Note: the PDK is modified. The flow below ran on ASAP7 with modified .lib files, in which the cells' delays, pin capacitances and power were randomly rescaled. The results are therefore not those of the original ASAP7. The other PDK files (.lef, .gds, wire RC) are unchanged.

## src/rtl/noise_lfsr_generator.sv

```systemverilog
// 15-bit Fibonacci LFSR noise source advanced by an exact fractional-rate phase accumulator.
// Optional macro NOISE_SEED_LOAD_EN adds the seed/seed_load runtime reseed ports.
module noise_lfsr_generator #(
  parameter int          BASE_SPEED = 50000000,
  parameter int          WIDTH      = 8,
  parameter logic [14:0] SEED       = 15'h0001
) (
  input  logic             clk,
  input  logic             rst,
  input  logic             en,
  input  logic [19:0]      freq,
  input  logic             mode,
`ifdef NOISE_SEED_LOAD_EN
  input  logic [14:0]      seed,
  input  logic             seed_load,
`endif
  output logic [WIDTH-1:0] out,
  output logic             valid
);

  localparam int          AW        = $clog2(BASE_SPEED) + 1;
  localparam int          SW        = ((AW > 20) ? AW : 20) + 1;
  localparam logic [SW-1:0] BASE_W  = SW'(BASE_SPEED);
  localparam logic [14:0] SEED_INIT = (SEED == 15'h0000) ? 15'h0001 : SEED;

  function automatic logic [14:0] fix_seed(input logic [14:0] s);
    return (s == 15'h0000) ? 15'h0001 : s;
  endfunction

  logic [AW-1:0] acc;
  logic [AW-1:0] acc_next;
  logic [14:0]   lfsr;
  logic [SW-1:0] sum;
  logic          tick;
  logic          fast;
  logic          fb;
  logic          load;
  logic [14:0]   load_val;

`ifdef NOISE_SEED_LOAD_EN
  assign load     = seed_load;
  assign load_val = fix_seed(seed);
`else
  assign load     = 1'b0;
  assign load_val = SEED_INIT;
`endif

  // Rate stage: sum is wide enough that acc + freq never wraps
  always_comb begin
    sum      = SW'(acc) + SW'(freq);
    fast     = (SW'(freq) >= BASE_W);
    tick     = (sum >= BASE_W);
    acc_next = AW'(sum);
    if (fast)
      acc_next = '0;
    else if (tick)
      acc_next = AW'(sum - BASE_W);
    fb = lfsr[0] ^ (mode ? lfsr[6] : lfsr[1]);
  end

  // State stage: load beats lockup recovery, which beats normal run/hold
  always_ff @(posedge clk or negedge rst) begin
    if (!rst) begin
      acc   <= '0;
      lfsr  <= SEED_INIT;
      valid <= 1'b0;
    end else if (load) begin
      acc   <= '0;
      lfsr  <= load_val;
      valid <= 1'b0;
    end else if (lfsr == 15'h0000) begin
      acc   <= en ? acc_next : '0;
      lfsr  <= 15'h0001;
      valid <= 1'b0;
    end else if (!en) begin
      acc   <= '0;
      valid <= 1'b0;
    end else begin
      acc   <= acc_next;
      valid <= tick;
      if (tick)
        lfsr <= {fb, lfsr[14:1]};
    end
  end

  assign out = lfsr[14 -: WIDTH];

endmodule

```

## config.mk

```make
export PLATFORM = asap7
export DESIGN_NAME = noise_lfsr_generator
export DESIGN_NICKNAME = d
export VERILOG_FILES = /design/src/rtl/noise_lfsr_generator.sv
export SDC_FILE = /design/constraint.sdc
export NUM_CORES = 1
export LEC_CHECK = 0
export BC_NLDM_LIB_FILES = /design/modified/asap7sc7p5t_AO_RVT_FF_nldm_211120.lib /design/modified/asap7sc7p5t_INVBUF_RVT_FF_nldm_220122.lib /design/modified/asap7sc7p5t_OA_RVT_FF_nldm_211120.lib /design/modified/asap7sc7p5t_SIMPLE_RVT_FF_nldm_211120.lib /design/modified/asap7sc7p5t_SEQ_RVT_FF_nldm_220123.lib
export BUFFER_PORTS_ARGS = -buffer_cell BUFx4_ASAP7_75t_R
export CAP_MARGIN = 20
export CORE_MARGIN = 0.5
export CORE_UTILIZATION = 62
export CORNER = BC
export DETAILED_ROUTE_END_ITERATION = 12
export HOLD_SLACK_MARGIN = 12.0
export PLACE_DENSITY = 0.83
export SLEW_MARGIN = 20
export SYNTH_ARGS = -nofsm -noshare
export SYNTH_HDL_FRONTEND = slang
export SYNTH_SLANG_ARGS = --single-unit
export TNS_END_PERCENT = 100
```

## constraint.sdc

```tcl
# times in ps, capacitances in fF
create_clock -name clk -period 490 [get_ports clk]
set_input_delay 98 -clock clk [delete_from_list [all_inputs] [get_ports clk]]
set_output_delay 98 -clock clk [all_outputs]
set_load 1 [all_outputs]
```

## asap7_excerpts/config.mk

```make
# From asap7/config.mk (excerpt)
# The design's config.mk overrides what is set with ?=.
export DONT_USE_CELLS          = *x1p*_ASAP7* *xp*_ASAP7*
export DONT_USE_CELLS          += SDF* ICG*
export IO_PLACER_H             ?= M4
export IO_PLACER_V             ?= M5
export MIN_ROUTING_LAYER       ?= M2
export MIN_CLK_ROUTING_LAYER   ?= M4
export MAX_ROUTING_LAYER       ?= M7
```

## asap7_excerpts/tech.lef

```lef
# From asap7/lef/asap7_tech_1x_201209.lef (excerpt)
LAYER M2
  TYPE ROUTING ;
  DIRECTION HORIZONTAL ;
  WIDTH 0.018 ;
  PITCH 0.045 0.036 ;
END M2
LAYER M3
  TYPE ROUTING ;
  DIRECTION VERTICAL ;
  PITCH 0.036 ;
  WIDTH 0.018 ;
END M3
LAYER M4
  TYPE ROUTING ;
  DIRECTION HORIZONTAL ;
  PITCH 0.048 ;
  WIDTH 0.024 ;
END M4
LAYER M5
  TYPE ROUTING ;
  DIRECTION VERTICAL ;
  PITCH 0.048 ;
  WIDTH 0.024 ;
END M5
LAYER M6
  TYPE ROUTING ;
  DIRECTION HORIZONTAL ;
  PITCH 0.064 ;
  WIDTH 0.032 ;
END M6
LAYER M7
  TYPE ROUTING ;
  DIRECTION VERTICAL ;
  PITCH 0.064 ;
  WIDTH 0.032 ;
  TYPE ROUTING ;
  DIRECTION VERTICAL ;
END M7
# From asap7/lef/asap7sc7p5t_28_R_1x_220121a.lef (excerpt)
SITE asap7sc7p5t
  CLASS CORE ;
  SIZE 0.054 BY 0.270 ;
END asap7sc7p5t
```

## asap7_excerpts/setRC.tcl

```tcl
# From asap7/setRC.tcl (excerpt)
# Resistance in kohm and capacitance in fF, per um of wire. Final timing uses extracted values instead.
set_layer_rc -layer M2 -resistance 4.62311E-02 -capacitance 1.84542E-01
set_layer_rc -layer M3 -resistance 3.63251E-02 -capacitance 1.53955E-01
set_layer_rc -layer M4 -resistance 2.03083E-02 -capacitance 1.89434E-01
set_layer_rc -layer M5 -resistance 1.93005E-02 -capacitance 1.71593E-01
set_layer_rc -layer M6 -resistance 1.18619E-02 -capacitance 1.76146E-01
set_layer_rc -layer M7 -resistance 1.25311E-02 -capacitance 1.47030E-01
set_wire_rc -signal -resistance 3.23151E-02 -capacitance 1.73323E-01
set_wire_rc -clock -resistance 5.13971E-02 -capacitance 1.44549E-01
```

## asap7_excerpts/modified/cells.lib

```liberty
/* Modified .lib (not the original ASAP7 values) */
/* An excerpt, not the whole library; the values are the modified ones that the flow read. It holds,
   for a selection of cell families, the type with the most instances after synthesis. Some cells of
   the worst setup path after layout are included. Some of that path's arcs have their delay table,
   with only the index points near the path's slews and loads. Where several tables fit an arc's
   edges, the slowest sets its delay; tables that set no delay on this path are left out. Further
   tables are examples, with their first few index points only. Units and nominal conditions, the
   same in each file, are given once. Everything else is left out. */
/* /design/modified/asap7sc7p5t_AO_RVT_FF_nldm_211120.lib (modified) */
library (asap7sc7p5t_AO_RVT_FF_nldm_211120) {
  delay_model : table_lookup;
  capacitive_load_unit (1,ff);
  leakage_power_unit : "1pW";
  time_unit : "1ps";
  voltage_unit : "1V";
  nom_voltage : 0.77;
  lu_table_template (delay_template_7x7_x1) {
    variable_1 : input_net_transition;
    variable_2 : total_output_net_capacitance;
  }
  power_lut_template (power_template_7x7_x1) {
    variable_1 : input_transition_time;
    variable_2 : total_output_net_capacitance;
  }
  cell (AO31x2_ASAP7_75t_R) {
    area : 0.23328;
    pin (Y) {
      direction : output;
      function : "(A1 * A2 * A3) + (B)";
      timing () {
        related_pin : "A1";
        timing_sense : positive_unate;
        timing_type : combinational;
        cell_rise (delay_template_7x7_x1) {
          index_1 ("10, 20, 40, 80");
          index_2 ("23.04, 46.08, 92.16");
          values ( \
            "41.3323, 68.14, 121.648", \
            "43.5796, 70.3916, 123.903", \
            "46.9872, 73.8067, 127.312", \
            "51.3396, 78.296, 131.839" \
          );
        }
      }
    }
    pin (A1) {
      direction : input;
      capacitance : 1.08822;
    }
    pin (A2) {
      direction : input;
      capacitance : 1.01875;
    }
    pin (A3) {
      direction : input;
      capacitance : 1.00989;
    }
    pin (B) {
      direction : input;
      capacitance : 0.876454;
    }
  }
  cell (AOI21x1_ASAP7_75t_R) {
    area : 0.11664;
    leakage_power () {
      value : 107.454;
    }
    pin (Y) {
      direction : output;
      function : "(!A1 * !B) + (!A2 * !B)";
      internal_power () {
        related_pin : "B";
        when : "(!A1 * !A2)";
        rise_power (power_template_7x7_x1) {
          index_1 ("5, 10, 20");
          index_2 ("0.36, 0.72");
          values ( \
            "0.545664, 0.553698", \
            "0.536481, 0.540938", \
            "0.543613, 0.545207" \
          );
        }
      }
    }
    pin (A1) {
      direction : input;
      capacitance : 1.09102;
    }
    pin (A2) {
      direction : input;
      capacitance : 0.958998;
    }
    pin (B) {
      direction : input;
      capacitance : 1.09263;
    }
  }
}
/* /design/modified/asap7sc7p5t_INVBUF_RVT_FF_nldm_220122.lib (modified) */
library (asap7sc7p5t_INVBUF_RVT_FF_nldm_211120) {
  lu_table_template (delay_template_7x7_x1) {
    variable_1 : input_net_transition;
    variable_2 : total_output_net_capacitance;
  }
  cell (BUFx2_ASAP7_75t_R) {
    area : 0.0729;
    leakage_power () {
      value : 181.785;
    }
    pin (Y) {
      direction : output;
      function : "A";
    }
    pin (A) {
      direction : input;
      capacitance : 0.542419;
    }
  }
  cell (BUFx6f_ASAP7_75t_R) {
    area : 0.1458;
    pin (Y) {
      direction : output;
      function : "A";
      timing () {
        related_pin : "A";
        timing_sense : positive_unate;
        timing_type : combinational;
        cell_rise (delay_template_7x7_x1) {
          index_1 ("80, 160");
          index_2 ("11.52, 23.04");
          values ( \
            "30.2037, 36.0163", \
            "36.4897, 42.4017" \
          );
        }
      }
    }
    pin (A) {
      direction : input;
      capacitance : 1.25317;
    }
  }
  cell (INVx1_ASAP7_75t_R) {
    area : 0.04374;
    leakage_power () {
      value : 41.4226;
    }
    pin (Y) {
      direction : output;
      function : "!A";
      timing () {
        related_pin : "A";
        timing_sense : negative_unate;
        timing_type : combinational;
        cell_rise (delay_template_7x7_x1) {
          index_1 ("5, 10, 20");
          index_2 ("0.72, 1.44, 2.88");
          values ( \
            "6.58952, 9.09509, 14.0014", \
            "8.46473, 11.2287, 16.1129", \
            "11.1185, 14.7899, 20.5751" \
          );
        }
      }
    }
    pin (A) {
      direction : input;
      capacitance : 0.574321;
    }
  }
}
/* /design/modified/asap7sc7p5t_OA_RVT_FF_nldm_211120.lib (modified) */
library (asap7sc7p5t_OA_RVT_FF_nldm_211120) {
  lu_table_template (delay_template_7x7_x1) {
    variable_1 : input_net_transition;
    variable_2 : total_output_net_capacitance;
  }
  cell (OA21x2_ASAP7_75t_R) {
    area : 0.10206;
    leakage_power () {
      value : 188.245;
    }
    pin (Y) {
      direction : output;
      function : "(A1 * B) + (A2 * B)";
    }
    pin (A1) {
      direction : input;
      capacitance : 0.599806;
    }
    pin (A2) {
      direction : input;
      capacitance : 0.629035;
    }
    pin (B) {
      direction : input;
      capacitance : 0.617231;
    }
  }
  cell (OAI22x1_ASAP7_75t_R) {
    area : 0.1458;
    pin (Y) {
      direction : output;
      function : "(!A1 * !A2) + (!B1 * !B2)";
      timing () {
        related_pin : "B2";
        timing_sense : negative_unate;
        timing_type : combinational;
        when : "(A1 * A2 * !B1)";
        cell_rise (delay_template_7x7_x1) {
          index_1 ("10, 20, 40");
          index_2 ("5.76, 11.52");
          values ( \
            "16.4771, 26.7455", \
            "18.6958, 28.9274", \
            "23.3108, 33.5619" \
          );
        }
      }
    }
    pin (A1) {
      direction : input;
      capacitance : 1.16171;
    }
    pin (A2) {
      direction : input;
      capacitance : 1.29513;
    }
    pin (B1) {
      direction : input;
      capacitance : 1.07126;
    }
    pin (B2) {
      direction : input;
      capacitance : 1.21178;
    }
  }
}
/* /design/modified/asap7sc7p5t_SIMPLE_RVT_FF_nldm_211120.lib (modified) */
library (asap7sc7p5t_SIMPLE_RVT_FF_nldm_250407) {
  lu_table_template (delay_template_7x7) {
    variable_1 : input_net_transition;
    variable_2 : total_output_net_capacitance;
  }
  power_lut_template (power_template_7x7) {
    variable_1 : input_transition_time;
    variable_2 : total_output_net_capacitance;
  }
  cell (AND2x2_ASAP7_75t_R) {
    area : 0.08748;
    cell_leakage_power : 105.098;
    leakage_power () {
      value : 105.098;
    }
    pin (Y) {
      direction : output;
      function : "(A * B)";
      timing () {
        related_pin : "A";
        timing_sense : positive_unate;
        timing_type : combinational;
        cell_rise (delay_template_7x7) {
          index_1 ("5, 10");
          index_2 ("1.44, 2.88");
          values ( \
            "18.0316, 21.1191", \
            "19.2351, 22.3197" \
          );
        }
      }
    }
    pin (A) {
      direction : input;
      capacitance : 0.508974;
    }
    pin (B) {
      direction : input;
      capacitance : 0.51931;
    }
  }
  cell (FAx1_ASAP7_75t_R) {
    area : 0.20412;
    pin (CON) {
      direction : output;
      function : "(!A * !B) + (!A * !CI) + (!B * !CI)";
      timing () {
        related_pin : "CI";
        timing_sense : negative_unate;
        timing_type : combinational;
        when : "(A * !B)";
        cell_fall (delay_template_7x7) {
          index_1 ("10, 20");
          index_2 ("1.44, 2.88, 5.76");
          values ( \
            "13.0221, 18.0432, 27.9395", \
            "15.545, 20.5797, 30.5091" \
          );
        }
      }
    }
    pin (SN) {
      direction : output;
      function : "(A * B * !CI) + (A * !B * CI) + (!A * B * CI) + (!A * !B * !CI)";
    }
    pin (A) {
      direction : input;
      capacitance : 2.06371;
    }
    pin (B) {
      direction : input;
      capacitance : 2.2644;
    }
    pin (CI) {
      direction : input;
      capacitance : 1.6678;
    }
  }
  cell (MAJx2_ASAP7_75t_R) {
    area : 0.13122;
    cell_leakage_power : 176.069;
    leakage_power () {
      value : 176.069;
    }
    pin (Y) {
      direction : output;
      function : "(A * B) + (A * C) + (B * C)";
    }
    pin (A) {
      direction : input;
      capacitance : 0.66669;
    }
    pin (B) {
      direction : input;
      capacitance : 1.26321;
    }
    pin (C) {
      direction : input;
      capacitance : 1.08783;
    }
  }
  cell (NAND2x1_ASAP7_75t_R) {
    area : 0.08748;
    cell_leakage_power : 156.999;
    leakage_power () {
      value : 156.999;
    }
    pin (Y) {
      direction : output;
      function : "(!A) + (!B)";
      timing () {
        related_pin : "A";
        timing_sense : negative_unate;
        timing_type : combinational;
        cell_rise (delay_template_7x7) {
          index_1 ("5, 10, 20");
          index_2 ("0.72, 1.44, 2.88");
          values ( \
            "8.91818, 11.2208, 15.6967", \
            "10.8031, 13.1194, 17.6258", \
            "14.1384, 16.8945, 21.5786" \
          );
        }
      }
    }
    pin (A) {
      direction : input;
      capacitance : 0.830815;
    }
    pin (B) {
      direction : input;
      capacitance : 0.832023;
    }
  }
  cell (NOR2x1_ASAP7_75t_R) {
    area : 0.08748;
    cell_leakage_power : 51.8364;
    leakage_power () {
      value : 51.8364;
    }
    pin (Y) {
      direction : output;
      function : "(!A * !B)";
      timing () {
        related_pin : "A";
        timing_sense : negative_unate;
        timing_type : combinational;
        cell_rise (delay_template_7x7) {
          index_1 ("5, 10");
          index_2 ("0.72, 1.44, 2.88");
          values ( \
            "8.10003, 10.3552, 14.766", \
            "9.55497, 11.8821, 16.315" \
          );
        }
      }
    }
    pin (A) {
      direction : input;
      capacitance : 1.00228;
    }
    pin (B) {
      direction : input;
      capacitance : 1.01585;
    }
  }
  cell (OR2x2_ASAP7_75t_R) {
    area : 0.08748;
    cell_leakage_power : 113.207;
    leakage_power () {
      value : 113.207;
    }
    pin (Y) {
      direction : output;
      function : "(A) + (B)";
      timing () {
        related_pin : "A";
        timing_sense : positive_unate;
        timing_type : combinational;
        cell_rise (delay_template_7x7) {
          index_1 ("5, 10");
          index_2 ("1.44, 2.88, 5.76");
          values ( \
            "16.5691, 19.3012, 24.1177", \
            "18.3795, 21.1046, 25.9299" \
          );
        }
      }
    }
    pin (A) {
      direction : input;
      capacitance : 0.528189;
    }
    pin (B) {
      direction : input;
      capacitance : 0.526279;
    }
  }
  cell (TIEHIx1_ASAP7_75t_R) {
    area : 0.04374;
    cell_leakage_power : 1.1243;
    leakage_power () {
      value : 1.1243;
    }
    pin (H) {
      direction : output;
      function : "1";
    }
  }
  cell (XNOR2x2_ASAP7_75t_R) {
    area : 0.16038;
    cell_leakage_power : 226.917;
    leakage_power () {
      value : 226.917;
    }
    pin (Y) {
      direction : output;
      function : "(A * B) + (!A * !B)";
      timing () {
        related_pin : "B";
        timing_sense : non_unate;
        timing_type : combinational;
        cell_rise (delay_template_7x7) {
          index_1 ("5, 10");
          index_2 ("1.44, 2.88");
          values ( \
            "16.2243, 18.0428", \
            "17.3984, 19.2113" \
          );
        }
      }
      internal_power () {
        related_pin : "B";
        rise_power (power_template_7x7) {
          index_1 ("5, 10, 20");
          index_2 ("1.44, 2.88, 5.76");
          values ( \
            "1.80658, 1.83509, 1.85928", \
            "1.78932, 1.81612, 1.8418", \
            "1.77886, 1.8062, 1.83211" \
          );
        }
      }
    }
    pin (A) {
      direction : input;
      capacitance : 0.822502;
    }
    pin (B) {
      direction : input;
      capacitance : 0.770898;
    }
  }
}
/* /design/modified/asap7sc7p5t_SEQ_RVT_FF_nldm_220123.lib (modified) */
library (asap7sc7p5t_SEQ_RVT_FF_nldm_220123) {
  lu_table_template (delay_template_7x7) {
    variable_1 : input_net_transition;
    variable_2 : total_output_net_capacitance;
  }
  power_lut_template (passive_power_template_7x1) {
    variable_1 : input_transition_time;
  }
  cell (DFFASRHQNx1_ASAP7_75t_R) {
    area : 0.37908;
    leakage_power () {
      value : 194.484;
    }
    pin (QN) {
      direction : output;
      function : "IQN";
      timing () {
        related_pin : "CLK";
        timing_sense : non_unate;
        timing_type : rising_edge;
        cell_rise (delay_template_7x7) {
          index_1 ("5, 10, 20");
          index_2 ("0.72, 1.44, 2.88");
          values ( \
            "28.4468, 31.1664, 35.6552", \
            "29.6134, 32.3408, 36.8317", \
            "31.6984, 34.4261, 38.9166" \
          );
        }
      }
    }
    pin (CLK) {
      direction : input;
      capacitance : 0.427679;
      internal_power () {
        when : "(!D * !RESETN * !SETN * !QN)";
        rise_power (passive_power_template_7x1) {
          index_1 ("5, 10");
          values ( \
            "0.58203, 0.573608" \
          );
        }
      }
    }
    pin (D) {
      direction : input;
      capacitance : 0.529915;
    }
    pin (RESETN) {
      direction : input;
      capacitance : 0.682473;
    }
    pin (SETN) {
      direction : input;
      capacitance : 0.989791;
    }
    ff (IQN,IQNN) {
      clear : "!SETN";
      clocked_on : "CLK";
      next_state : "!D";
      preset : "!RESETN";
    }
  }
}
```

# results with the modified .lib
# Yosys cells after proc, flatten, opt, wreduce, memory -nomap -nowiden
# Cells that the tools add are included.
# totals
register_bits	43
latch_bits	0
ram_bits	0
rom_bits	0
input_bits	24
out_inout_bits	9
mem_count	0
# classes
addsub	2
n_mul	0
div_mod_pow	0
order_cmp	1
eq_ne	0
shifts	0
n_mux	8
bitwise_logic	1
reduce_logical	4
# ops
operator	n
$mux 27	2
$mux 15	3
$add 27x20->28	1
$ge 28x26->1 const B	1
$sub 27x26->27 const B	1
$logic_not 15->1	1
$reduce_bool 2->1	2
$mux 1	3
$reduce_and 2->1	1
$xor 1x1->1	1

# Depth between registers and ports, before layout
# logic_depth
word_depth	5
ltp_mapped	16
mapped_depth_nobuf	13

# Worst setup path before layout
# OpenSTA, ideal clock, no wires.
# synth_timing
kind	input-to-reg
from	in freq[0]
to	reg acc[17]
t_arrival_ps	373.4
setup_slack_ps	105.5
stages	15
n_path_buf	3
path_cell_list	AND2x2 -> FAx1 -> MAJx2 -> MAJx2 -> OAI22x1 -> AO21x1 -> XOR2x2 -> OR5x1 -> BUFx6f -> AO31x2 -> AO31x2 -> BUFx12f -> BUFx12f -> AOI21x1 -> OA21x2
# synth_between
elab_chain_cells	4
elab_cells_between_ends	5
# synth_rtl
element	line_no	rtl
start, declared	11	input logic [19:0] freq,
$add 27x20->28 (*)	50	sum = SW'(acc) + SW'(freq);
$sub 27x26->27 or $ge 28x26->1 (tied branches)	57, 52	
$mux 27 (*)	56	else if (tick)
$mux 27 (*)	72, 75	
end signal, assigned	72	acc <= en ? acc_next : '0;
end signal, assigned	79	acc <= acc_next;
end, declared	30	logic [AW-1:0] acc;
# Mark *: on every way between the ends. The rest lies on a longest branch, timed or not.
# A chain may end at the register's enable or synchronous reset.

# Final worst setup path
# layout_timing
from	in freq[0]
to	reg lfsr[7]
# layout_between
elab_chain_cells	4
# layout_rtl
element	line_no	rtl
$add 27x20->28	50	
$ge 28x26->1	52	tick = (sum >= BASE_W);
$reduce_bool 2->1 (no source line)	n/a	
$reduce_and 2->1 (no source line)	n/a	
end signal, assigned	69	lfsr <= load_val;
end signal, assigned	82	lfsr <= {fb, lfsr[14:1]};
end, declared	32	logic [14:0] lfsr;
# Every way passes these cells.

# Cells and area after synthesis, for the excerpt's cell types
# synth_cell_usage
lib_cell	n	total_area_um2
INVx1	51	2.231
DFFASRHQNx1	43	16.300
AOI21x1	40	4.666
AND2x2	39	3.412
XNOR2x2	30	4.811
NAND2x1	19	1.662
OA21x2	17	1.735
BUFx2	13	0.948
MAJx2	12	1.575
AO31x2	11	2.566
OR2x2	9	0.787
NOR2x1	5	0.437
BUFx6f	4	0.583
OAI22x1	2	0.292
FAx1	1	0.204
TIEHIx1	1	0.044
types not in the excerpt (30)	172	21.651
all cells	469	63.904

# Worst setup path after layout, arc by arc
# Loads are pin plus wire capacitance. Wire resistance can move a delay away from a plain table lookup.
# layout_launch
kind	input-to-reg
input_arrival_ps	98.0
# layout_path_arcs
lib_cell	pins	edge_in_out	input_wire_delay_ps	in_slew_ps	fanout	load_fF	arc_delay_ps	t_out_ps
BUFx4	A -> Y	rise -> rise	0.0	0.1	4	2.66	17.3	115.4
AND2x2	A -> Y	rise -> rise	0.1	10.0	1	1.83	20.0	135.4
FAx1	CI -> CON	rise -> fall	0.1	12.0	2	2.27	16.4	152.0
MAJx2	B -> Y	fall -> fall	0.1	28.5	1	1.27	22.5	174.6
MAJx2	C -> Y	fall -> fall	0.1	7.1	3	2.81	18.8	193.5
OAI22x1	B2 -> Y	fall -> rise	0.2	10.4	8	7.55	19.1	212.8
AO221x1	B1 -> Y	rise -> rise	1.4	38.0	1	0.82	22.1	236.3
XNOR2x2	B -> Y	rise -> rise	0.1	9.2	3	2.53	18.5	254.8
AND5x2	C -> Y	rise -> rise	0.1	9.7	3	2.77	37.7	292.7
AO31x2	A3 -> Y	rise -> rise	0.3	19.6	7	6.00	21.7	314.6
AO31x2	A1 -> Y	rise -> rise	0.7	20.9	32	30.16	48.8	364.1
BUFx6f	A -> Y	rise -> rise	6.9	91.0	14	14.42	31.4	402.4
AOI211x1	A2 -> Y	rise -> fall	3.2	24.2	1	1.16	16.6	422.1
AOI21x1	B -> Y	fall -> rise	0.1	26.9	1	0.58	10.5	432.8
# layout_path_end
t_arrival_ps	432.8
required_ps	520.8
setup_slack_ps	88.0

# results with the modified .lib
==> impl_results.md <==
- Result of the run: completed
- Width of the die: 11.2 µm
- Maximum fanout count along the critical path: 32
- Overall die height: 11.2 µm
- Syn Area/Cell: 0.136 µm²
- Endpoint class of the critical path: register
- Leading register cell type out of synthesis: DFFASRHQNx1
- Synth cell count leaders: INVx1 (51), DFFASRHQNx1 (43), AOI21x1 (40)
- Total standard cell area after synthesis: 63.9 µm²
- Floorplan Core Area: 101 µm²
- Distinct cell type count of the synthesized netlist: 46
- Port buffer count: 32
- Final-stage net count: 556
- Final global-route overflow total: 0
- Finished Cell Area: 69.8 µm²
- Max_cap viols: 0
- Detailed-router iteration count before antenna repair: 4
- Clk sinks: 43
- Skew-Pair Late Insertion Delay: 45 ps
- Worst Hold Class: reg -> reg
- Main combinational cell family by area after synthesis: compound AO/OA/AOI/OAI gates
- Per-cell via count in the routed design: 7.57
- Detailed placer's ending HPWL: 950 µm
- Total number of placement rows: 37
- Most numerous cell in the Yosys netlist: INVx1
- Combined flip-flop and latch cell area: 16.3 µm²
- Sequential share of the synthesized area: 0.255
- Count of buffers added by post-CTS timing repair for setup: 0
- Finish-stage setup viols: 0
- Die Footprint: 124 µm²
- Clock skew after layout: 6.25 ps
- Period utilisation layout: 0.820
- TNS Setup: 0 ps
- Critical Path AT: 433 ps
- Number of buffers inserted for hold repair after clock tree synthesis: 0
- Transition at the pin with the smallest max-transition slack: 133 ps
- Synthesis-stage register bit count: 43
- Fraction of the mapped netlist area in simple logic gates: 0.208
- Post-detailed-route wirelength per cell: 1.99 µm
- Most area-consuming cells after synthesis: DFFASRHQNx1 (26%), XNOR2x2 (7.5%), AOI21x1 (7.3%)
- Area Growth Syn to Fin: 9.26%
- Max-slew headroom: 0.585
- Number of failing hold endpoints at the final stage: 0
- Routability congestion estimate: 0.603
- Count of antenna diodes in the layout: 0
- Max frequency: 2490 MHz
- Quantity of gates resized following cts: 0
- Area of the multi-input gates: 43.0 µm²
- Yosys warns: 1
- Clock transition at the registers of the reported paths: 33 ps
- Proportion of netlist area held by the largest area contributor: 0.255
- Dpl cell area: 69.2 µm²
- Count of pins over their slew limit: 0
- Layout cell share with drive strength beyond 1: 0.375
- Largest area contributor in the netlist: DFFASRHQNx1
- Boundary Pins: 33
- Clock H-tree levels: 2
- Fillcell total: 575
- Path type of the worst setup path: in -> reg
- Cell at the root of the clock tree: BUFx2
- Count of antenna-violating nets left after detailed routing: 0
- XOR/XNOR share of the synthesized area: 0.116
- Global router's overall resource usage: 0.122
- Wire length of the first global-routing pass: 1980 µm
- Adder-Cell Fraction of Synth Area: 0.0278
- Largest net degree at the start of global routing: 44
- Initial DRC Count: 143
- Leakage dissipation: 57.9 nW
- Clock period minus worst slack: 402 ps
- Maximum vdd drop: 6.61 mV
- Proportion of register bits with asynchronous set or reset after synthesis: 1.00
- Via Count: 4581
- Starting Density: 0.633
- Setup repair after global routing missed its margin: false
- Num CTS Buffers: 5
- Pwr Density: 16800 nW/µm²
- Total routed wirelength: 1200 µm
- Crit start category: input port
- Vias in the first global route: 4279
- Compound-gate portion of the synthesized area: 0.321
- TritonCTS clock tree: done
- Worst hold margin: 27.0 ps
- Clock buffer depth: 2
- Post-Synthesis Cells: 469
- Crit path required time: 521 ps
- Post-route DRC violation count: 0
[path summary, 6_finish.rpt]
| check | from | to | slack, ps | cells after the start |
|---|---|---|---|---|
| max | freq[0] | lfsr[7] | 88 | 14 |
| min | lfsr[1] | lfsr[0] | 27 | 1 |
| max reg2reg | acc[0] | lfsr[4] | 109 | 14 |
| min reg2reg | lfsr[1] | lfsr[0] | 27 | 1 |
| max in group asynchronous | rst | lfsr[0] | 385 | 1 |
| min in group asynchronous | rst | lfsr[4] | 69 | 1 |
[where the power goes]
part | total [mW] | leakage, nW | internal (mW) | switching, mW
registers | 0.254 | 4.64 | 0.231 | 0.0234
clock network | 0.0754 | 0.897 | 0.0332 | 0.0422
logic | 0.846 | 52.3 | 0.528 | 0.318
total | 1.18 | 57.9 | 0.792 | 0.384
[cell usage in the layout, fill, tap and decap left out, types with 2 or more instances in the layout]
| cell type | n |
|---|---|
| XNOR2x2 | 30 |
| AND2x4 | 3 |
| AOI22x1 | 5 |
| NAND3x1 | 9 |
| OR3x1 | 5 |
| AND5x2 | 2 |
| XNOR2x1 | 4 |
| XOR2x2 | 12 |
| AO22x1 | 2 |
| OA211x2 | 13 |
| AND2x2 | 39 |
| INVx1 | 51 |
| TIEHIx1 | 43 |
| AOI21x1 | 40 |
| AO31x2 | 11 |
| NAND2x1 | 19 |
| BUFx4 | 32 |
| OR2x2 | 9 |
| OAI22x1 | 2 |
| AO32x1 | 8 |
| AND4x1 | 9 |
| AO221x1 | 7 |
| AOI211x1 | 15 |
| OA21x2 | 17 |
| NAND2x2 | 2 |
| AO21x1 | 34 |
| NOR2x1 | 5 |
| OR5x1 | 2 |
| AND3x1 | 22 |
| AND5x1 | 3 |
| MAJx2 | 12 |
| DFFASRHQNx1 | 43 |
| BUFx2 | 5 |
| AO211x2 | 2 |
[state kept, by name, summed over array words and instances, names as in the netlist]
signal / count
lfsr: 15
acc: 27
valid: 1
[area by class of cell]
type | count | area share
multi-input cells | 352 | 0.616
tie cells | 43 | 0.0269
clock inverters | 1 | 0.00167
flip-flops and latches | 43 | 0.233
clock buffers | 6 | 0.00773
inverters | 52 | 0.0328
repair buffers | 34 | 0.0501
well taps | 74 | 0.0309
[worst max-delay path: stages]
cell and delay (ps):
BUFx4 17, AND2x2 20, FAx1 16, MAJx2 23, MAJx2 19, OAI22x1 19
AO221x1 22, XNOR2x2 19, AND5x2 38, AO31x2 22, AO31x2 49, BUFx6f 31
AOI211x1 17, AOI21x1 11
[logic make-up (layout without fill, tap and decap cells)]
group           count (synthesis)  in the layout
fa+ha+maj                      13             13
other cells                     1             43
xor+xnor                       46             46
simple gates                  132            132
buf+inv                        73             93
compound gates                161            161
flops                          43             43
[per-stage QoR]
stage                     setup slack [ps]  total power, mW  utilization  cells
after CTS                             93.7             1.17        0.692    605
final                                 88.0             1.18        0.692    605
after global placement                55.9             1.09        0.686    598
after floorplan                        105             1.03            -    511
after global routing                  78.3             1.21        0.692    605
after detailed placement              49.9             1.10        0.686    598
[routing by layer]
metal	track usage	part of all wire	vias up	wire length, µm
M3	0.277	0.56	227	679
M1	-	-	1741	-
M2	0.271	0.34	2584	413
M7	0	0	-	0
M5	0.0213	0.017	0	21
M4	0.0183	0.074	29	89
M6	0	0	0	0
(Power assumes the default switching activity.)
